File: src/rtl/ex_fwd_pkg.sv
// ----------------------------------------------------------------------------
// ex_fwd_pkg
//
// Purpose : shared types and helpers for the EX-stage forwarding scoreboard.
//           Holds the control part of an in-flight entry, the "select the
//           register file" code and the select-width helper. Register address
//           and data widths are instance parameters, so the full entry record
//           (control + rd + data) is built inside the module that owns it.
//
// Ports   : none (package).
// ----------------------------------------------------------------------------
package ex_fwd_pkg;

  // Select code meaning "take the register-file value"; entry k is k+1.
  localparam int SEL_RF = 0;

  // Control bits of one in-flight entry. An entry can forward only when it
  // is valid, writes a register, and that register is not r0.
  typedef struct packed {
    logic valid;
    logic wen;
    logic is_load;
  } entry_ctrl_t;

  // Width of a per-source select: RF plus one code per tracked entry.
  function automatic int sel_width(input int depth);
    return $clog2(depth + 1);
  endfunction

endpackage

File: src/rtl/ex_fwd_scoreboard_if.sv
// ----------------------------------------------------------------------------
// ex_fwd_scoreboard_if
//
// Purpose : bundles the EX-stage request, retire and forwarding result
//           signals of the forwarding scoreboard into one interface.
//
// Signals :
//   pipe_en        global pipeline advance
//   ex_valid       EX holds a real instruction
//   ex_wen         EX instruction writes a register
//   ex_is_load     EX instruction is a load
//   ex_rd          EX destination register
//   ex_alu_result  EX ALU result (captured into entry 0)
//   mem_rdata      load data for the load sitting in entry 0
//   ex_src_addr    NUM_SRC packed source register addresses
//   ex_src_rf      NUM_SRC packed register-file read values
//   ex_src_fwd     NUM_SRC packed resolved operands
//   fwd_sel        NUM_SRC packed selects (0 = RF, k = entry k-1)
//   fwd_stall      load-use hazard
//
// Modports: master = pipeline side (drives EX info, reads results),
//           slave  = scoreboard side.
// ----------------------------------------------------------------------------
interface ex_fwd_scoreboard_if #(
  parameter int DATA_W  = 32,
  parameter int REG_AW  = 5,
  parameter int NUM_SRC = 2,
  parameter int DEPTH   = 2
);

  localparam int SEL_W = ex_fwd_pkg::sel_width(DEPTH);

  logic                        pipe_en;
  logic                        ex_valid;
  logic                        ex_wen;
  logic                        ex_is_load;
  logic [REG_AW-1:0]           ex_rd;
  logic [DATA_W-1:0]           ex_alu_result;
  logic [DATA_W-1:0]           mem_rdata;
  logic [NUM_SRC*REG_AW-1:0]   ex_src_addr;
  logic [NUM_SRC*DATA_W-1:0]   ex_src_rf;
  logic [NUM_SRC*DATA_W-1:0]   ex_src_fwd;
  logic [NUM_SRC*SEL_W-1:0]    fwd_sel;
  logic                        fwd_stall;

  modport master (
    output pipe_en, ex_valid, ex_wen, ex_is_load, ex_rd, ex_alu_result,
           mem_rdata, ex_src_addr, ex_src_rf,
    input  ex_src_fwd, fwd_sel, fwd_stall
  );

  modport slave (
    input  pipe_en, ex_valid, ex_wen, ex_is_load, ex_rd, ex_alu_result,
           mem_rdata, ex_src_addr, ex_src_rf,
    output ex_src_fwd, fwd_sel, fwd_stall
  );

endinterface

File: src/rtl/ex_fwd_match.sv
// ----------------------------------------------------------------------------
// ex_fwd_match
//
// Purpose : resolves one source operand against the in-flight entries.
//           Entries are scanned youngest (entry 0) first; the first live
//           entry whose rd equals the source address wins. r0 never forwards.
//
// Ports   :
//   src_addr     in   source register address
//   src_rf       in   register-file value for this source
//   entry_live   in   per-entry live flag (valid & wen & rd != 0)
//   entry0_load  in   entry 0 holds a load whose data is not yet known
//   entry_rd     in   packed rd of every entry, entry k at [k*REG_AW +: REG_AW]
//   entry_data   in   packed data of every entry, entry k at [k*DATA_W +: DATA_W]
//   hit          out  some live entry matched
//   sel          out  0 = RF, k+1 = entry k
//   data         out  resolved operand
//   load_hazard  out  the winning entry is the load still in MEM
// ----------------------------------------------------------------------------
module ex_fwd_match
  import ex_fwd_pkg::*;
#(
  parameter int DATA_W = 32,
  parameter int REG_AW = 5,
  parameter int DEPTH  = 2
) (
  input  logic [REG_AW-1:0]                          src_addr,
  input  logic [DATA_W-1:0]                          src_rf,
  input  logic [DEPTH-1:0]                           entry_live,
  input  logic                                       entry0_load,
  input  logic [DEPTH*REG_AW-1:0]                    entry_rd,
  input  logic [DEPTH*DATA_W-1:0]                    entry_data,
  output logic                                       hit,
  output logic [ex_fwd_pkg::sel_width(DEPTH)-1:0]    sel,
  output logic [DATA_W-1:0]                          data,
  output logic                                       load_hazard
);

  localparam int SEL_W = sel_width(DEPTH);

  // Priority scan. Walking from the oldest entry towards entry 0 and letting
  // each later match overwrite the earlier one leaves the youngest match in
  // place, which is the required "youngest producer wins" rule.
  always_comb begin
    hit         = 1'b0;
    sel         = SEL_W'(SEL_RF);
    data        = src_rf;
    load_hazard = 1'b0;
    if (src_addr != '0) begin
      for (int k = DEPTH - 1; k >= 0; k--) begin
        if (entry_live[k] && (entry_rd[k*REG_AW +: REG_AW] == src_addr)) begin
          hit         = 1'b1;
          sel         = SEL_W'(k + 1);
          data        = entry_data[k*DATA_W +: DATA_W];
          load_hazard = (k == 0) && entry0_load;
        end
      end
    end
  end

endmodule

File: src/rtl/ex_fwd_scoreboard.sv
// ----------------------------------------------------------------------------
// ex_fwd_scoreboard
//
// Purpose : EX-stage operand forwarding unit. Remembers destination tags and
//           results of the last DEPTH instructions that left EX (entry 0 =
//           MEM, entry 1 = WB, ...) and resolves NUM_SRC source operands of
//           the instruction now in EX. A source that depends on a load still
//           in MEM raises fwd_stall for one cycle.
//
// Ports   :
//   clk             in   clock, rising edge
//   rst_n           in   asynchronous active-low reset
//   bus             slave modport of ex_fwd_scoreboard_if (EX info in,
//                   resolved operands / selects / stall out)
//   perf_stall_cnt  out  32-bit saturating count of stall edges    (*)
//   perf_fwd_cnt    out  32-bit saturating count of forwarded issues (*)
//
// (*) only present when the macro EX_FWD_PERF_EN is defined; without it the
//     unit is otherwise identical.
// ----------------------------------------------------------------------------
module ex_fwd_scoreboard
  import ex_fwd_pkg::*;
#(
  parameter int DATA_W  = 32,
  parameter int REG_AW  = 5,
  parameter int NUM_SRC = 2,
  parameter int DEPTH   = 2
) (
  input  logic                 clk,
  input  logic                 rst_n,
  ex_fwd_scoreboard_if.slave   bus
`ifdef EX_FWD_PERF_EN
  ,
  output logic [31:0]          perf_stall_cnt,
  output logic [31:0]          perf_fwd_cnt
`endif
);

  localparam int SEL_W = sel_width(DEPTH);

  typedef struct packed {
    entry_ctrl_t       ctrl;
    logic [REG_AW-1:0] rd;
    logic [DATA_W-1:0] data;
  } entry_t;

  entry_t                      entries [DEPTH];
  entry_t                      next_entry0;
  entry_t                      aged_entry0;

  logic [DEPTH-1:0]            entry_live;
  logic [DEPTH*REG_AW-1:0]     entry_rd;
  logic [DEPTH*DATA_W-1:0]     entry_data;

  logic [NUM_SRC-1:0]          src_hit;
  logic [NUM_SRC-1:0]          src_hazard;
  logic [NUM_SRC*SEL_W-1:0]    src_sel;
  logic [NUM_SRC*DATA_W-1:0]   src_fwd;
  logic                        fwd_stall;

  // Flatten the entries into the packed views the match units scan. An
  // entry is live only if it will actually write a non-zero register.
  always_comb begin
    entry_live = '0;
    entry_rd   = '0;
    entry_data = '0;
    for (int k = 0; k < DEPTH; k++) begin
      entry_live[k]                  = entries[k].ctrl.valid & entries[k].ctrl.wen &
                                       (entries[k].rd != '0);
      entry_rd[k*REG_AW +: REG_AW]   = entries[k].rd;
      entry_data[k*DATA_W +: DATA_W] = entries[k].data;
    end
  end

  // One priority match unit per source operand.
  for (genvar i = 0; i < NUM_SRC; i++) begin : g_src
    ex_fwd_match #(
      .DATA_W (DATA_W),
      .REG_AW (REG_AW),
      .DEPTH  (DEPTH)
    ) u_match (
      .src_addr    (bus.ex_src_addr[i*REG_AW +: REG_AW]),
      .src_rf      (bus.ex_src_rf[i*DATA_W +: DATA_W]),
      .entry_live  (entry_live),
      .entry0_load (entries[0].ctrl.is_load),
      .entry_rd    (entry_rd),
      .entry_data  (entry_data),
      .hit         (src_hit[i]),
      .sel         (src_sel[i*SEL_W +: SEL_W]),
      .data        (src_fwd[i*DATA_W +: DATA_W]),
      .load_hazard (src_hazard[i])
    );
  end

  // A hazard only counts for a source that really picked entry 0, and only
  // when EX holds a real instruction.
  assign fwd_stall      = bus.ex_valid & (|(src_hit & src_hazard));
  assign bus.fwd_stall  = fwd_stall;
  assign bus.fwd_sel    = src_sel;
  assign bus.ex_src_fwd = src_fwd;

  // Next contents of entry 0: the EX instruction, or a bubble when EX is
  // empty or being held by a load-use stall (the held instruction will be
  // captured once the stall clears).
  always_comb begin
    next_entry0 = '0;
    if (bus.ex_valid && !fwd_stall) begin
      next_entry0.ctrl.valid   = 1'b1;
      next_entry0.ctrl.wen     = bus.ex_wen;
      next_entry0.ctrl.is_load = bus.ex_is_load;
      next_entry0.rd           = bus.ex_rd;
      next_entry0.data         = bus.ex_alu_result;
    end
  end

  // Entry 0 as it moves into entry 1: a load picks up its memory data here,
  // so every entry from 1 onward always carries the final result.
  always_comb begin
    aged_entry0 = entries[0];
    if (entries[0].ctrl.valid && entries[0].ctrl.is_load) begin
      aged_entry0.data = bus.mem_rdata;
    end
  end

  // The entry shift register. Everything holds while pipe_en is low, which
  // keeps a pending load in entry 0 and therefore keeps the stall asserted.
  always_ff @(posedge clk or negedge rst_n) begin
    if (!rst_n) begin
      for (int k = 0; k < DEPTH; k++) begin
        entries[k] <= '0;
      end
    end else if (bus.pipe_en) begin
      entries[0] <= next_entry0;
      entries[1] <= aged_entry0;
      for (int k = 2; k < DEPTH; k++) begin
        entries[k] <= entries[k-1];
      end
    end
  end

`ifdef EX_FWD_PERF_EN
  logic any_fwd;

  assign any_fwd = |src_hit;

  // Saturating event counters: stall edges, and EX issues that took at
  // least one operand from the forwarding network.
  always_ff @(posedge clk or negedge rst_n) begin
    if (!rst_n) begin
      perf_stall_cnt <= '0;
      perf_fwd_cnt   <= '0;
    end else begin
      if (bus.pipe_en && fwd_stall && (perf_stall_cnt != '1)) begin
        perf_stall_cnt <= perf_stall_cnt + 32'd1;
      end
      if (bus.pipe_en && bus.ex_valid && !fwd_stall && any_fwd &&
          (perf_fwd_cnt != '1)) begin
        perf_fwd_cnt <= perf_fwd_cnt + 32'd1;
      end
    end
  end
`endif

endmodule

File: src/flat_wrapper.sv
// flat-port wrapper written by rule: the top's interface ports become plain ports
module ex_fwd_scoreboard_flat import ex_fwd_pkg::*;
#(
  parameter int DATA_W  = 32,
  parameter int REG_AW  = 5,
  parameter int NUM_SRC = 2,
  parameter int DEPTH   = 2
)
  (clk, rst_n, bus_pipe_en, bus_ex_valid, bus_ex_wen, bus_ex_is_load, bus_ex_rd, bus_ex_alu_result, bus_mem_rdata, bus_ex_src_addr, bus_ex_src_rf, bus_ex_src_fwd, bus_fwd_sel, bus_fwd_stall);
  ex_fwd_scoreboard_if #(.DATA_W(DATA_W), .REG_AW(REG_AW), .NUM_SRC(NUM_SRC), .DEPTH(DEPTH)) bus_i ();
  input  logic clk;
  input  logic rst_n;
  input wire logic [$bits(bus_i.pipe_en)-1:0] bus_pipe_en;
  input wire logic [$bits(bus_i.ex_valid)-1:0] bus_ex_valid;
  input wire logic [$bits(bus_i.ex_wen)-1:0] bus_ex_wen;
  input wire logic [$bits(bus_i.ex_is_load)-1:0] bus_ex_is_load;
  input wire logic [$bits(bus_i.ex_rd)-1:0] bus_ex_rd;
  input wire logic [$bits(bus_i.ex_alu_result)-1:0] bus_ex_alu_result;
  input wire logic [$bits(bus_i.mem_rdata)-1:0] bus_mem_rdata;
  input wire logic [$bits(bus_i.ex_src_addr)-1:0] bus_ex_src_addr;
  input wire logic [$bits(bus_i.ex_src_rf)-1:0] bus_ex_src_rf;
  output wire logic [$bits(bus_i.ex_src_fwd)-1:0] bus_ex_src_fwd;
  output wire logic [$bits(bus_i.fwd_sel)-1:0] bus_fwd_sel;
  output wire logic [$bits(bus_i.fwd_stall)-1:0] bus_fwd_stall;
  assign bus_i.pipe_en = bus_pipe_en;
  assign bus_i.ex_valid = bus_ex_valid;
  assign bus_i.ex_wen = bus_ex_wen;
  assign bus_i.ex_is_load = bus_ex_is_load;
  assign bus_i.ex_rd = bus_ex_rd;
  assign bus_i.ex_alu_result = bus_ex_alu_result;
  assign bus_i.mem_rdata = bus_mem_rdata;
  assign bus_i.ex_src_addr = bus_ex_src_addr;
  assign bus_i.ex_src_rf = bus_ex_src_rf;
  assign bus_ex_src_fwd = bus_i.ex_src_fwd;
  assign bus_fwd_sel = bus_i.fwd_sel;
  assign bus_fwd_stall = bus_i.fwd_stall;
  ex_fwd_scoreboard #(.DATA_W(DATA_W), .REG_AW(REG_AW), .NUM_SRC(NUM_SRC), .DEPTH(DEPTH)) u_core (.clk(clk), .rst_n(rst_n), .bus(bus_i));
endmodule
File: config.mk
export PLATFORM = ihp-sg13g2
export DESIGN_NAME = ex_fwd_scoreboard_flat
export DESIGN_NICKNAME = d
export VERILOG_FILES = /design/src/rtl/ex_fwd_pkg.sv /design/src/rtl/ex_fwd_scoreboard_if.sv /design/src/rtl/ex_fwd_match.sv /design/src/rtl/ex_fwd_scoreboard.sv /design/src/flat_wrapper.sv
export SDC_FILE = /design/constraint.sdc
export NUM_CORES = 1
export LEC_CHECK = 0
export ABC_AREA = 1
export BUFFER_PORTS_ARGS = -buffer_cell sg13g2_buf_2
export CAP_MARGIN = 20
export CORE_MARGIN = 17
export CORE_UTILIZATION = 54
export CTS_BUF_LIST = sg13g2_buf_4 sg13g2_buf_8
export CTS_CLUSTER_SIZE = 6
export DETAILED_ROUTE_END_ITERATION = 16
export GPL_TIMING_DRIVEN = 1
export PLACE_DENSITY = 0.86
export SLEW_MARGIN = 10
export SYNTH_ARGS = -nofsm -noshare
export SYNTH_HDL_FRONTEND = slang
export SYNTH_HIERARCHICAL = 1
export SYNTH_SLANG_ARGS = --single-unit
File: constraint.sdc
create_clock -name clk -period 2.2 [get_ports clk]
set_clock_uncertainty 0.05 [all_clocks]
set_input_delay 0.11 -clock clk [delete_from_list [all_inputs] [get_ports clk]]
set_output_delay 0.11 -clock clk [all_outputs]
set_load 0.1 [all_outputs]
==> run metrics, run 1 <==
launch point of the worst hold path=bus_ex_alu_result[12]; total routed wirelength=28.91 mm; most used flip-flop cell after synthesis=sg13g2_dfrbpq_1; total stage count of the critical path=14; sequential-to-total area share from yosys stat=35.07%; final slew viol count=0; worst voltage drop across the vdd grid=6.574 mV; transition time at the pin with the least slew margin=0.2617 ns; standby leakage power=around 440 nW; tap cells=0; synthesized netlist net count=1,024; Nets=1,333; Vert. Die Dim=between 150 and 200 microns; detailed-router iteration count before antenna repair=4; total placed instance area=~14,000 sq um; most numerous cell in the Yosys netlist=sg13g2_nand2_1; # IOs=218; Power Internal=~3.1 mW; fraction of final layout cells with drive strength greater than 1=27.90%; gate count after technology mapping=875; Critical Path Start=u_core/aged_entry0[32]; violated checks=max-fanout violations; area delta synth->final=34.25%; Maximum Capacitance Violations=0; shortest clock period the worst path allows after layout=2.015 ns; number of antenna violations at the first check in global routing=0; post-route fraction of the period consumed by the critical path=91.59%; depth of the most critical reg-to-reg path=16; largest net degree at the start of global routing=17; cells traversed along the worst timing path=nor3_1 -> a21oi_2 -> inv_1 -> a21oi_1 -> nand2_1 -> nor2_1 -> nand3_1 -> buf_4 -> buf_2 -> buf_1 -> nor2b_1 -> nor2_1 -> nand2_1 -> buf_4; number of design-rule violations left by the first detailed-router iteration=381; first-pass GRT wire length=about 44 mm; Comb pwr share=23.1%; Std-Cell Core Area=19,940 sq um; worst-skew pair later-pin latency=about 0.22 ns; post-route cell area=14,810 sq um; port bufs=217; number of remaining DRC errors=0; share of the synthesized area in the top cell type=35.07%; Critical Path AT=1.85 ns; required time of the worst setup path=2.04 ns; Sw Ratio=a little under a quarter; Clock power frac=22.9%; final global-route overflow total=0; Die W=177.0 microns; setup repair after global routing missed its margin=no; deepest clock path buffer count=2; worst hold path stage count=3; warning count from the yosys run=6; buffers plus inverters on the worst setup path=5; count of clock tree sinks=79; number of hold violations in the final report=0; HPWL after DPL=between 20 and 25 mm; Relative slew margins=roughly nine tenths; post-synthesis cell type count=23; element type at the critical path start=flop; count of final setup violators=0; synthesized flop and latch total=79; Reg-to-Reg Start=u_core/aged_entry0[32]; synthesized area per cell=12.61 sq um; clock transition at the register clock pins on the worst setup and hold paths after CTS=~0.030 ns; worst stage delay on the critical path=0.25 ns; status=finished with violations; highest clock rate=around 0.5 GHz; sum of negative setup slack=0 ns; clock tree from TritonCTS=done; register share of total power=between 50% and 60%; overall global routing resource usage=12.17%; weighted congestion at the end of routability-driven global placement=0.5580; type of destination of the critical path=output pin; per-cell routed wire length=24.43 microns; Worst Setup Path Type=reg -> out; Inserted Diodes=0; biggest area contributors in the synthesized netlist=sg13g2_dfrbpq_1 (35%), sg13g2_nand2_1 (18%), sg13g2_nand3_1 (8.5%); net switching power=0.9297 mW; via density per instance=5.587; clock root buffer master=sg13g2_buf_8; Syn Std Cell Area=11,040 sq um; number of max-fanout violations in the final report=1; H-Tree Level Count=4; ratio of total power to cell area=between 200 and 300 nW/um^2; worst min path class=in -> reg; remaining antenna violation count=0; via count of the first global-routing pass=6,418; Crit-path slowest cell=sg13g2_dfrbpq_1; leading post-synthesis cells by instance count=sg13g2_nand2_1 (280), sg13g2_nand3_1 (104), sg13g2_nor2_1 (90), sg13g2_dfrbpq_1 (79), sg13g2_nor2b_1 (72); number of clock buffers inserted by TritonCTS=17; crit path max fanout=8; family with the most delay on the worst path=buffers and inverters; vias post-DR=about 6,600; dominant cell type by area after synthesis=sg13g2_dfrbpq_1; initial cell density of the core=approximately 55%; full die area=31,310 sq um; number of cell rows=37
## power by group through the flow
stage	clock network, mW	logic [mW]	registers [mW]
after floorplan	0	0.607	2.19
after global placement	0	0.877	2.21
after detailed placement	0	0.891	2.22
after CTS	0.938	0.929	2.20
after global routing	0.993	0.994	2.22
final	0.932	0.940	2.20
## stage by stage
| step | utilization [%] | setup WS, ns | hold WS (ns) | total power, mW | instances |
|---|---|---|---|---|---|
| 2_1_floorplan | - | 0.3664 | 0.1570 | 2.793 | 875 |
| 3_3_place_gp | 69.26 | 0.3924 | 0.2230 | 3.089 | 1132 |
| 3_5_place_dp | 69.26 | 0.3169 | 0.2239 | 3.107 | 1132 |
| 4_1_cts | 73.84 | 0.06463 | 0.004194 | 4.068 | 1181 |
| 5_1_grt | 74.30 | 0.002645 | 0.004132 | 4.204 | 1183 |
| 6_report | 74.30 | 0.1851 | 0.007450 | 4.074 | 1183 |
## layout by cell type, fill, tap and decap left out, types with 3 or more instances in the layout
| cell type | count |
|---|---|
| sg13g2_buf_1 | 88 |
| sg13g2_mux2_1 | 7 |
| sg13g2_a21oi_1 | 3 |
| sg13g2_buf_4 | 12 |
| sg13g2_dfrbpq_1 | 78 |
| sg13g2_nand2_1 | 280 |
| sg13g2_nand3_1 | 104 |
| sg13g2_buf_2 | 188 |
| sg13g2_nor2b_1 | 72 |
| sg13g2_nand2_2 | 13 |
| sg13g2_buf_16 | 20 |
| sg13g2_nor2_2 | 8 |
| sg13g2_inv_4 | 4 |
| sg13g2_nor2_1 | 90 |
| sg13g2_buf_8 | 22 |
| sg13g2_xor2_1 | 8 |
| sg13g2_nor2b_2 | 59 |
| sg13g2_nand3b_1 | 32 |
| sg13g2_nand2b_1 | 36 |
| sg13g2_dlygate4sd3_1 | 32 |
| sg13g2_inv_1 | 19 |
## path summary, 6_finish.rpt
| check | endpoint | slack [ns] |
|---|---|---|
| worst max register to register | u_core/entries[50] | 0.32 |
| max in group asynchronous | u_core/entries[20] | 1.38 |
| worst max-delay path | bus_ex_src_fwd[17] | 0.19 |
| worst min register to register | u_core/aged_entry0[38] | 0.25 |
| min in group asynchronous | u_core/entries[26] | 0.06 |
| worst min-delay path | u_core/entries[52] | 0.007 |
## layout make-up
cell class                      instances  area [sq um]
Clock inverter                          1         5.443
Clock buffer                           17         401.0
Fill cell                             946          5124
Inverter                               24         156.0
Timing Repair Buffer                  345          4066
Multi-Input combinational cell        717          6314
Sequential cell                        79          3872
## timing repair
item,in CTS,in global routing
setup buffers,0,1
endpoints found under the hold margin,31,1
hold buffers,31,1
endpoints found under the setup margin,0,41
resized for setup,0,16
## logic make-up (layout without fill, tap and decap cells)
logic type                Yosys count  after routing  synth area share [%]
xor gates and xnor gates            8              8                 1.052
and+or+nand+nor                   697            697                 54.55
AOI/OAI and AO/OA                   5              5                0.4110
muxes                               7              7                 1.151
buffers and inverters              79            387                 7.761
DFF                                79             79                 35.07
## layer usage
metal,track usage (%),routed length (microns)
Metal5,0,0
Metal2,32.41,15650
Metal4,0.3459,1585
Metal3,17.65,11670
## registers in the layout, indices dropped and copies added, names as in the netlist
signal,cells
u_core/aged_entry0,8
u_core/entries,71
## worst reg2reg max path: cells and delay by family (launching register included)
| kind | cells | stage delay, ns |
|---|---|---|
| simple gates | 10 | 0.81 |
| buf+inv | 4 | 0.52 |
| flops | 1 | 0.23 |
| compound gates | 2 | 0.14 |
Power figures use the tool's default switching activity.
==> run 2, diff against run 1 <==
--- a/config.mk
+++ b/config.mk
@@ -6,15 +6,15 @@
 export NUM_CORES = 1
 export LEC_CHECK = 0
 export ABC_AREA = 1
-export BUFFER_PORTS_ARGS = -buffer_cell sg13g2_buf_2
 export CAP_MARGIN = 20
-export CORE_MARGIN = 17
-export CORE_UTILIZATION = 54
+export CORE_MARGIN = 20
+export CORE_UTILIZATION = 60
 export CTS_BUF_LIST = sg13g2_buf_4 sg13g2_buf_8
 export CTS_CLUSTER_SIZE = 6
 export DETAILED_ROUTE_END_ITERATION = 16
+export DONT_BUFFER_PORTS = 1
 export GPL_TIMING_DRIVEN = 1
-export PLACE_DENSITY = 0.86
+export PLACE_DENSITY = 0.81
 export SLEW_MARGIN = 10
 export SYNTH_ARGS = -nofsm -noshare
 export SYNTH_HDL_FRONTEND = slang
==> run 2 against run 1 <==
The flow still finishes with violations (max-fanout violations). Non-clock buffer count is 114 lower. Largest power group unchanged. Worst hold slack better by 0.19 ns. Register-to-register slack worse by 0.18 ns. Flip-flop and latch count stayed put. Total power is 1.8% lower. Global-route usage is 0.69 points higher. First-iteration DRC count is 28% higher. Core utilization is 2.1 points higher. Final area is 7.7% lower. Via count is 0.29% lower. Critical path depth is 1 lower.
==> run metrics, run 2 (synthesis gave the netlist of run 1 again) <==
weighted congestion at the end of routability-driven global placement=0.5959 (was 0.5580); Detail Route Metal3 WL=12.24 mm (was 11.67 mm); Inserted Diodes=0 (unchanged); via count of the first global-routing pass=6,279 (was 6,418); largest net degree at the start of global routing=80 (was 17); number of flip-flops under the largest register name=71 (unchanged); overall global routing resource usage=12.86% (was 12.17%); type of destination of the critical path=output pin (unchanged); Metal4 Routed Length=2.215 mm (was 1.585 mm); # IOs=218 (unchanged); total routed wirelength=30.48 mm (was 28.91 mm); number of hold violations in the final report=0 (unchanged); Reg with most FFs=u_core/entries (unchanged); sum of negative setup slack=0 ns (unchanged); HPWL after DPL=22.07 mm (was 22.69 mm); Critical Path AT=1.93 ns (was 1.85 ns); number of max-fanout violations in the final report=2 (was 1); Vert. Die Dim=175.6 microns (was 177.0 microns); deepest clock path buffer count=2 (unchanged); crit path max fanout=7 (was 8); total placed instance area=11,800 sq um (was 13,810 sq um); port bufs=0 (was 217); final worst slack=0.1091 ns (was 0.1851 ns); placement-stage worst setup slack=0.2867 ns (was 0.3169 ns); number of design-rule violations left by the first detailed-router iteration=488 (was 381); area delta synth->final=23.96% (was 34.25%); ratio of total power to cell area=292.6 nW/um^2 (was 275.0 nW/um^2); final global-route overflow total=0 (unchanged); post-route non-filler standard cell count=1,069 (was 1,183); detailed-router iteration count before antenna repair=5 (was 4); worst min path class=in -> reg (unchanged); clock transition at the register clock pins on the worst setup and hold paths after CTS=0.03 ns (about the same); most common library cell in the layout ignoring fill and taps=sg13g2_nand2_1 (unchanged); clock tree from TritonCTS=done (unchanged); fraction of final layout cells with drive strength greater than 1=18.99% (was 27.90%); status=finished with violations (unchanged); initial cell density of the core=61.62% (was 55.35%); Nets=1,219 (was 1,333); clock root buffer master=sg13g2_buf_4 (was sg13g2_buf_8); count of final setup violators=0 (unchanged); via density per instance=6.166 (was 5.587); final slew viol count=0 (unchanged); vias post-DR=6,591 (was 6,610); tap cells=0 (unchanged); highest-count cells in the layout ignoring fill and taps=sg13g2_nand2_1 (280), sg13g2_nand3_1 (104), sg13g2_nor2_1 (90) (was sg13g2_nand2_1 (280), sg13g2_buf_2 (188), sg13g2_nand3_1 (104)); Std-Cell Core Area=17,910 sq um (was 19,940 sq um); highest clock rate=0.4783 GHz (was 0.4963 GHz); Worst Setup Path Type=reg -> out (unchanged); transition time at the pin with the least slew margin=0.2698 ns (was 0.2617 ns); number of antenna violations at the first check in global routing=0 (unchanged); count of clock tree sinks=79 (unchanged); dpl cells=964 (was 1,132); number of remaining DRC errors=0 (unchanged); first-pass GRT wire length=45.05 mm (was 44.26 mm); required time of the worst setup path=2.04 ns (about the same); worst-skew pair later-pin latency=0.33 ns (was 0.22 ns); remaining antenna violation count=0 (unchanged); element type at the critical path start=flop (unchanged); number of clock buffers inserted by TritonCTS=17 (unchanged); worst voltage drop across the vdd grid=4.001 mV (was 6.574 mV); number of cell rows=35 (was 37); Die W=175.6 microns (was 177.0 microns); violated checks=max-fanout violations (unchanged); H-Tree Level Count=4 (unchanged); per-cell routed wire length=28.51 microns (was 24.43 microns); shortest clock period the worst path allows after layout=2.091 ns (was 2.015 ns); standby leakage power=378.1 nW (was 440.6 nW); length of routed wiring on Metal2=16.01 mm (was 15.65 mm); post-route cell area=13,680 sq um (was 14,810 sq um); post-route fraction of the period consumed by the critical path=95.04% (was 91.59%); Maximum Capacitance Violations=0 (unchanged); hold_ws=0.1964 ns (was 0.007450 ns); Relative slew margins=89.24% (was 89.56%); full die area=30,840 sq um (was 31,310 sq um)
-- run 2: cell types whose count changed in the layout (fill, tap and decap cells not counted) --
cell / previous run / this run
sg13g2_buf_1: 88 / 60
sg13g2_buf_16: 20 / 1
sg13g2_buf_2: 188 / 44
sg13g2_buf_4: 12 / 42
sg13g2_buf_8: 22 / 25
sg13g2_dfrbpq_1: 78 / 76
sg13g2_dfrbpq_2: 1 / 3
sg13g2_dlygate4sd3_1: 32 / 76
sg13g2_nor3_1: 2 / 1
sg13g2_nor3_2: 0 / 1
-- run 2: worst max-delay path, cell delays in order, from the launching register on --
cell and delay, ns:
sg13g2_dfrbpq_1 0.22, sg13g2_nor3_1 0.13, sg13g2_a21oi_1 0.14, sg13g2_nand2_2 0.06, sg13g2_nor2_2 0.04, sg13g2_nand2_2 0.05, sg13g2_nor2_2 0.04, sg13g2_inv_2 0.07
sg13g2_buf_1 0.16, sg13g2_buf_1 0.17, sg13g2_buf_2 0.16, sg13g2_nand3_1 0.11, sg13g2_nand2_1 0.07, sg13g2_buf_4 0.17
-- run 2: layout make-up --
class                   instances  area, sq um
fillers                       775         4229
inverters                      24        156.0
flip-flops and latches         79         3876
repair buffers                231         2928
clock buffers                  17        391.9
multi-input cells             717         6321
clock inverters                 1        5.443
-- run 2: repair_timing --
action                     4_1_cts  5_1_grt
pin swaps                        0        1
gates resized for setup          7       25
setup buffers                    2        2
hold buffers                    75        2
hold endpoints to repair       158       79
setup endpoints to repair       18       54
-- run 2: metal layers --
layer | GRT usage (%) | part of all wire [%] | vias to the layer above
Metal1 | - | - | 3182
Metal2 | 35.43 | 53 | 3038
Metal3 | 17.53 | 40 | 369
Metal4 | 0.7507 | 7.3 | 2
Metal5 | 0 | 0.043 | -
-- run 2: metrics by stage --
stage | total power [mW] | util (%)
3_3_place_gp | 2.919 | 65.91
6_report | 4.002 | 76.38
5_1_grt | 4.124 | 76.38
3_5_place_dp | 2.941 | 65.91
4_1_cts | 3.967 | 75.28
2_1_floorplan | 2.793 | -
-- run 2: worst paths after layout --
kind	start	to	slack [ns]	cells past startpoint
hold reg to reg	u_core/entries[29]	u_core/entries[29]	0.26	2
setup / recovery	u_core/entries[36]	bus_ex_src_fwd[40]	0.11	13
max in group asynchronous	rst_n	u_core/entries[48]	1.60	2
hold / removal	bus_ex_alu_result[27]	u_core/entries[67]	0.20	3
min in group asynchronous	rst_n	u_core/entries[57]	0.45	2
setup reg to reg	u_core/aged_entry0[32]	u_core/entries[41]	0.14	17
-- run 2: power breakdown --
group / internal (mW) / switching (mW) / total (mW)
Combinational: 0.408 / 0.468 / 0.876
Clock: 0.549 / 0.380 / 0.929
Sequential: 2.12 / 0.0814 / 2.20
==> run 3, diff against run 2 <==
--- a/config.mk
+++ b/config.mk
@@ -15,6 +15,7 @@
 export DONT_BUFFER_PORTS = 1
 export GPL_TIMING_DRIVEN = 1
 export PLACE_DENSITY = 0.81
+export REMOVE_ABC_BUFFERS = 1
 export SLEW_MARGIN = 10
 export SYNTH_ARGS = -nofsm -noshare
 export SYNTH_HDL_FRONTEND = slang
==> run 3 against run 2 <==
The flow still finishes with violations (max-fanout violations). Largest cell class unchanged. Routed wire length rose by 3.7%. Non-clock buffer count rose by 9. First-iteration DRC count rose by 1.6%. Critical path type unchanged. Worst hold slack barely moved. Via count rose by 2.8%. Worst setup slack improved by 0.019 ns.
==> run metrics, run 3 (synthesis gave the netlist of run 1 again) <==
status=finished with violations (unchanged); violated checks=max-fanout violations (unchanged); sum of negative setup slack=0 ns (unchanged); hold_ws=0.1966 ns (was 0.1964 ns); Nets=1,228 (was 1,219); vias post-DR=6,775 (was 6,591); weighted congestion at the end of routability-driven global placement=0.5833 (was 0.5959); worst min path class=in -> reg (unchanged); tap cells=0 (unchanged); highest-count cells in the layout ignoring fill and taps=sg13g2_nand2_1 (280), sg13g2_nand3_1 (104), sg13g2_nor2_1 (90) (unchanged); type of destination of the critical path=output pin (unchanged); shortest clock period the worst path allows after layout=2.072 ns (was 2.091 ns); number of flip-flops under the largest register name=71 (unchanged); worst-skew pair later-pin latency=0.33 ns (about the same); final slew viol count=0 (unchanged); count of clock tree sinks=79 (unchanged); clock transition at the register clock pins on the worst setup and hold paths after CTS=0.03 ns (about the same); Relative slew margins=89.70% (was 89.24%); deepest clock path buffer count=2 (unchanged); highest clock rate=0.4827 GHz (was 0.4783 GHz); Inserted Diodes=0 (unchanged); Die W=175.6 microns (unchanged); post-route fraction of the period consumed by the critical path=94.16% (was 95.04%); Vert. Die Dim=175.6 microns (unchanged); number of design-rule violations left by the first detailed-router iteration=496 (was 488); Maximum Capacitance Violations=0 (unchanged); worst voltage drop across the vdd grid=13.96 mV (was 4.001 mV); number of remaining DRC errors=0 (unchanged); # IOs=218 (unchanged); detailed-router iteration count before antenna repair=5 (unchanged); overall global routing resource usage=13.19% (was 12.86%); fraction of final layout cells with drive strength greater than 1=18.00% (was 18.99%); standby leakage power=376.0 nW (was 378.1 nW); port bufs=0 (unchanged); initial cell density of the core=61.62% (unchanged); first-pass GRT wire length=46.27 mm (was 45.05 mm); number of max-fanout violations in the final report=2 (unchanged); clock root buffer master=sg13g2_buf_4 (unchanged); Layout fillers=763 (was 775); required time of the worst setup path=2.04 ns (about the same); final global-route overflow total=0 (unchanged); transition time at the pin with the least slew margin=0.2583 ns (was 0.2698 ns); H-Tree Level Count=4 (unchanged); HPWL after DPL=22.82 mm (was 22.07 mm); Std-Cell Core Area=17,910 sq um (unchanged); via density per instance=6.285 (was 6.166); total routed wirelength=31.61 mm (was 30.48 mm); Reg with most FFs=u_core/entries (unchanged); crit path max fanout=8 (was 7); remaining antenna violation count=0 (unchanged); number of hold violations in the final report=0 (unchanged); largest net degree at the start of global routing=80 (unchanged); element type at the critical path start=flop (unchanged); ratio of total power to cell area=290.2 nW/um^2 (was 292.6 nW/um^2); area delta synth->final=24.91% (was 23.96%); Critical Path AT=1.91 ns (was 1.93 ns); per-cell routed wire length=29.32 microns (was 28.51 microns); number of antenna violations at the first check in global routing=0 (unchanged); via count of the first global-routing pass=6,294 (was 6,279); number of clock buffers inserted by TritonCTS=17 (unchanged); full die area=30,840 sq um (unchanged); number of cell rows=35 (unchanged); Worst Setup Path Type=reg -> out (unchanged); post-route cell area=13,780 sq um (was 13,680 sq um); clock tree from TritonCTS=done (unchanged); count of final setup violators=0 (unchanged); most common library cell in the layout ignoring fill and taps=sg13g2_nand2_1 (unchanged); total placed instance area=11,860 sq um (was 11,800 sq um)
-- run 3: cell count changes in the layout (fill, tap and decap cells not counted), sizes merged --
cell,delta
buf,+11
dlygate4sd3,-2
-- run 3: final timing paths --
check | start | endpoint | slack, ns | depth (start not counted)
hold reg to reg | u_core/entries[31] | u_core/entries[31] | 0.26 | 2
min in group asynchronous | rst_n | u_core/entries[16] | 0.44 | 2
hold / removal | bus_ex_rd[3] | u_core/aged_entry0[35] | 0.20 | 3
setup reg to reg | u_core/aged_entry0[33] | u_core/entries[60] | 0.26 | 16
setup / recovery | u_core/entries[35] | bus_ex_src_fwd[34] | 0.13 | 12
max in group asynchronous | rst_n | u_core/entries[30] | 1.60 | 2
-- run 3: layout make-up --
class | instances | area, sq um | area share (%)
Multi-Input combinational cell | 717 | 6314 | 45.81
Inverter | 24 | 156.0 | 1.132
Clock buffer | 17 | 391.9 | 2.843
Sequential cell | 79 | 3874 | 28.10
Timing Repair Buffer | 240 | 3043 | 22.07
Clock inverter | 1 | 5.443 | 0.03949
-- run 3: stage by stage --
step	cells	setup slack [ns]	power, mW	util, %
2_1_floorplan	820	-0.9709	2.772	-
3_3_place_gp	966	0.3516	2.927	66.21
3_5_place_dp	966	0.2526	2.951	66.21
4_1_cts	1060	0.005808	3.959	75.40
5_1_grt	1078	-0.01249	4.107	76.97
6_report	1078	0.1285	4.001	76.97
-- run 3: worst max-delay path: stages (launching register included) --
cell and delay, ns:
sg13g2_dfrbpq_1 0.26, sg13g2_nor2_1 0.06, sg13g2_a21oi_1 0.15, sg13g2_nand2_2 0.09
sg13g2_nor2_2 0.07, sg13g2_nand2_2 0.06, sg13g2_nor2_2 0.09, sg13g2_inv_2 0.13
sg13g2_buf_2 0.18, sg13g2_buf_1 0.16, sg13g2_nand3_1 0.09, sg13g2_nand2_1 0.11
sg13g2_buf_8 0.13
-- run 3: timing repair --
item | CTS | global route
pin swaps | 0 | 2
setup endpoints to repair | 29 | 66
resized for setup | 5 | 22
setup buffers | 3 | 8
hold buffers | 73 | 2
endpoints found under the hold margin | 158 | 79
-- run 3: metal layers --
metal / global-route usage [%] / vias up / share of wire, % / wire length, microns
Metal2: 35.86 / 3140 / 51 / 16050
Metal1: - / 3206 / - / -
Metal5: 0 / - / 0.20 / 62
Metal4: 0.8390 / 9 / 8.7 / 2757
Metal3: 18.32 / 420 / 40 / 12740
-- run 3: power by group --
| part | internal (mW) | total [mW] | switching, mW |
|---|---|---|---|
| logic | 0.411 | 0.878 | 0.467 |
| registers | 2.12 | 2.20 | 0.0865 |
| clock network | 0.549 | 0.920 | 0.371 |
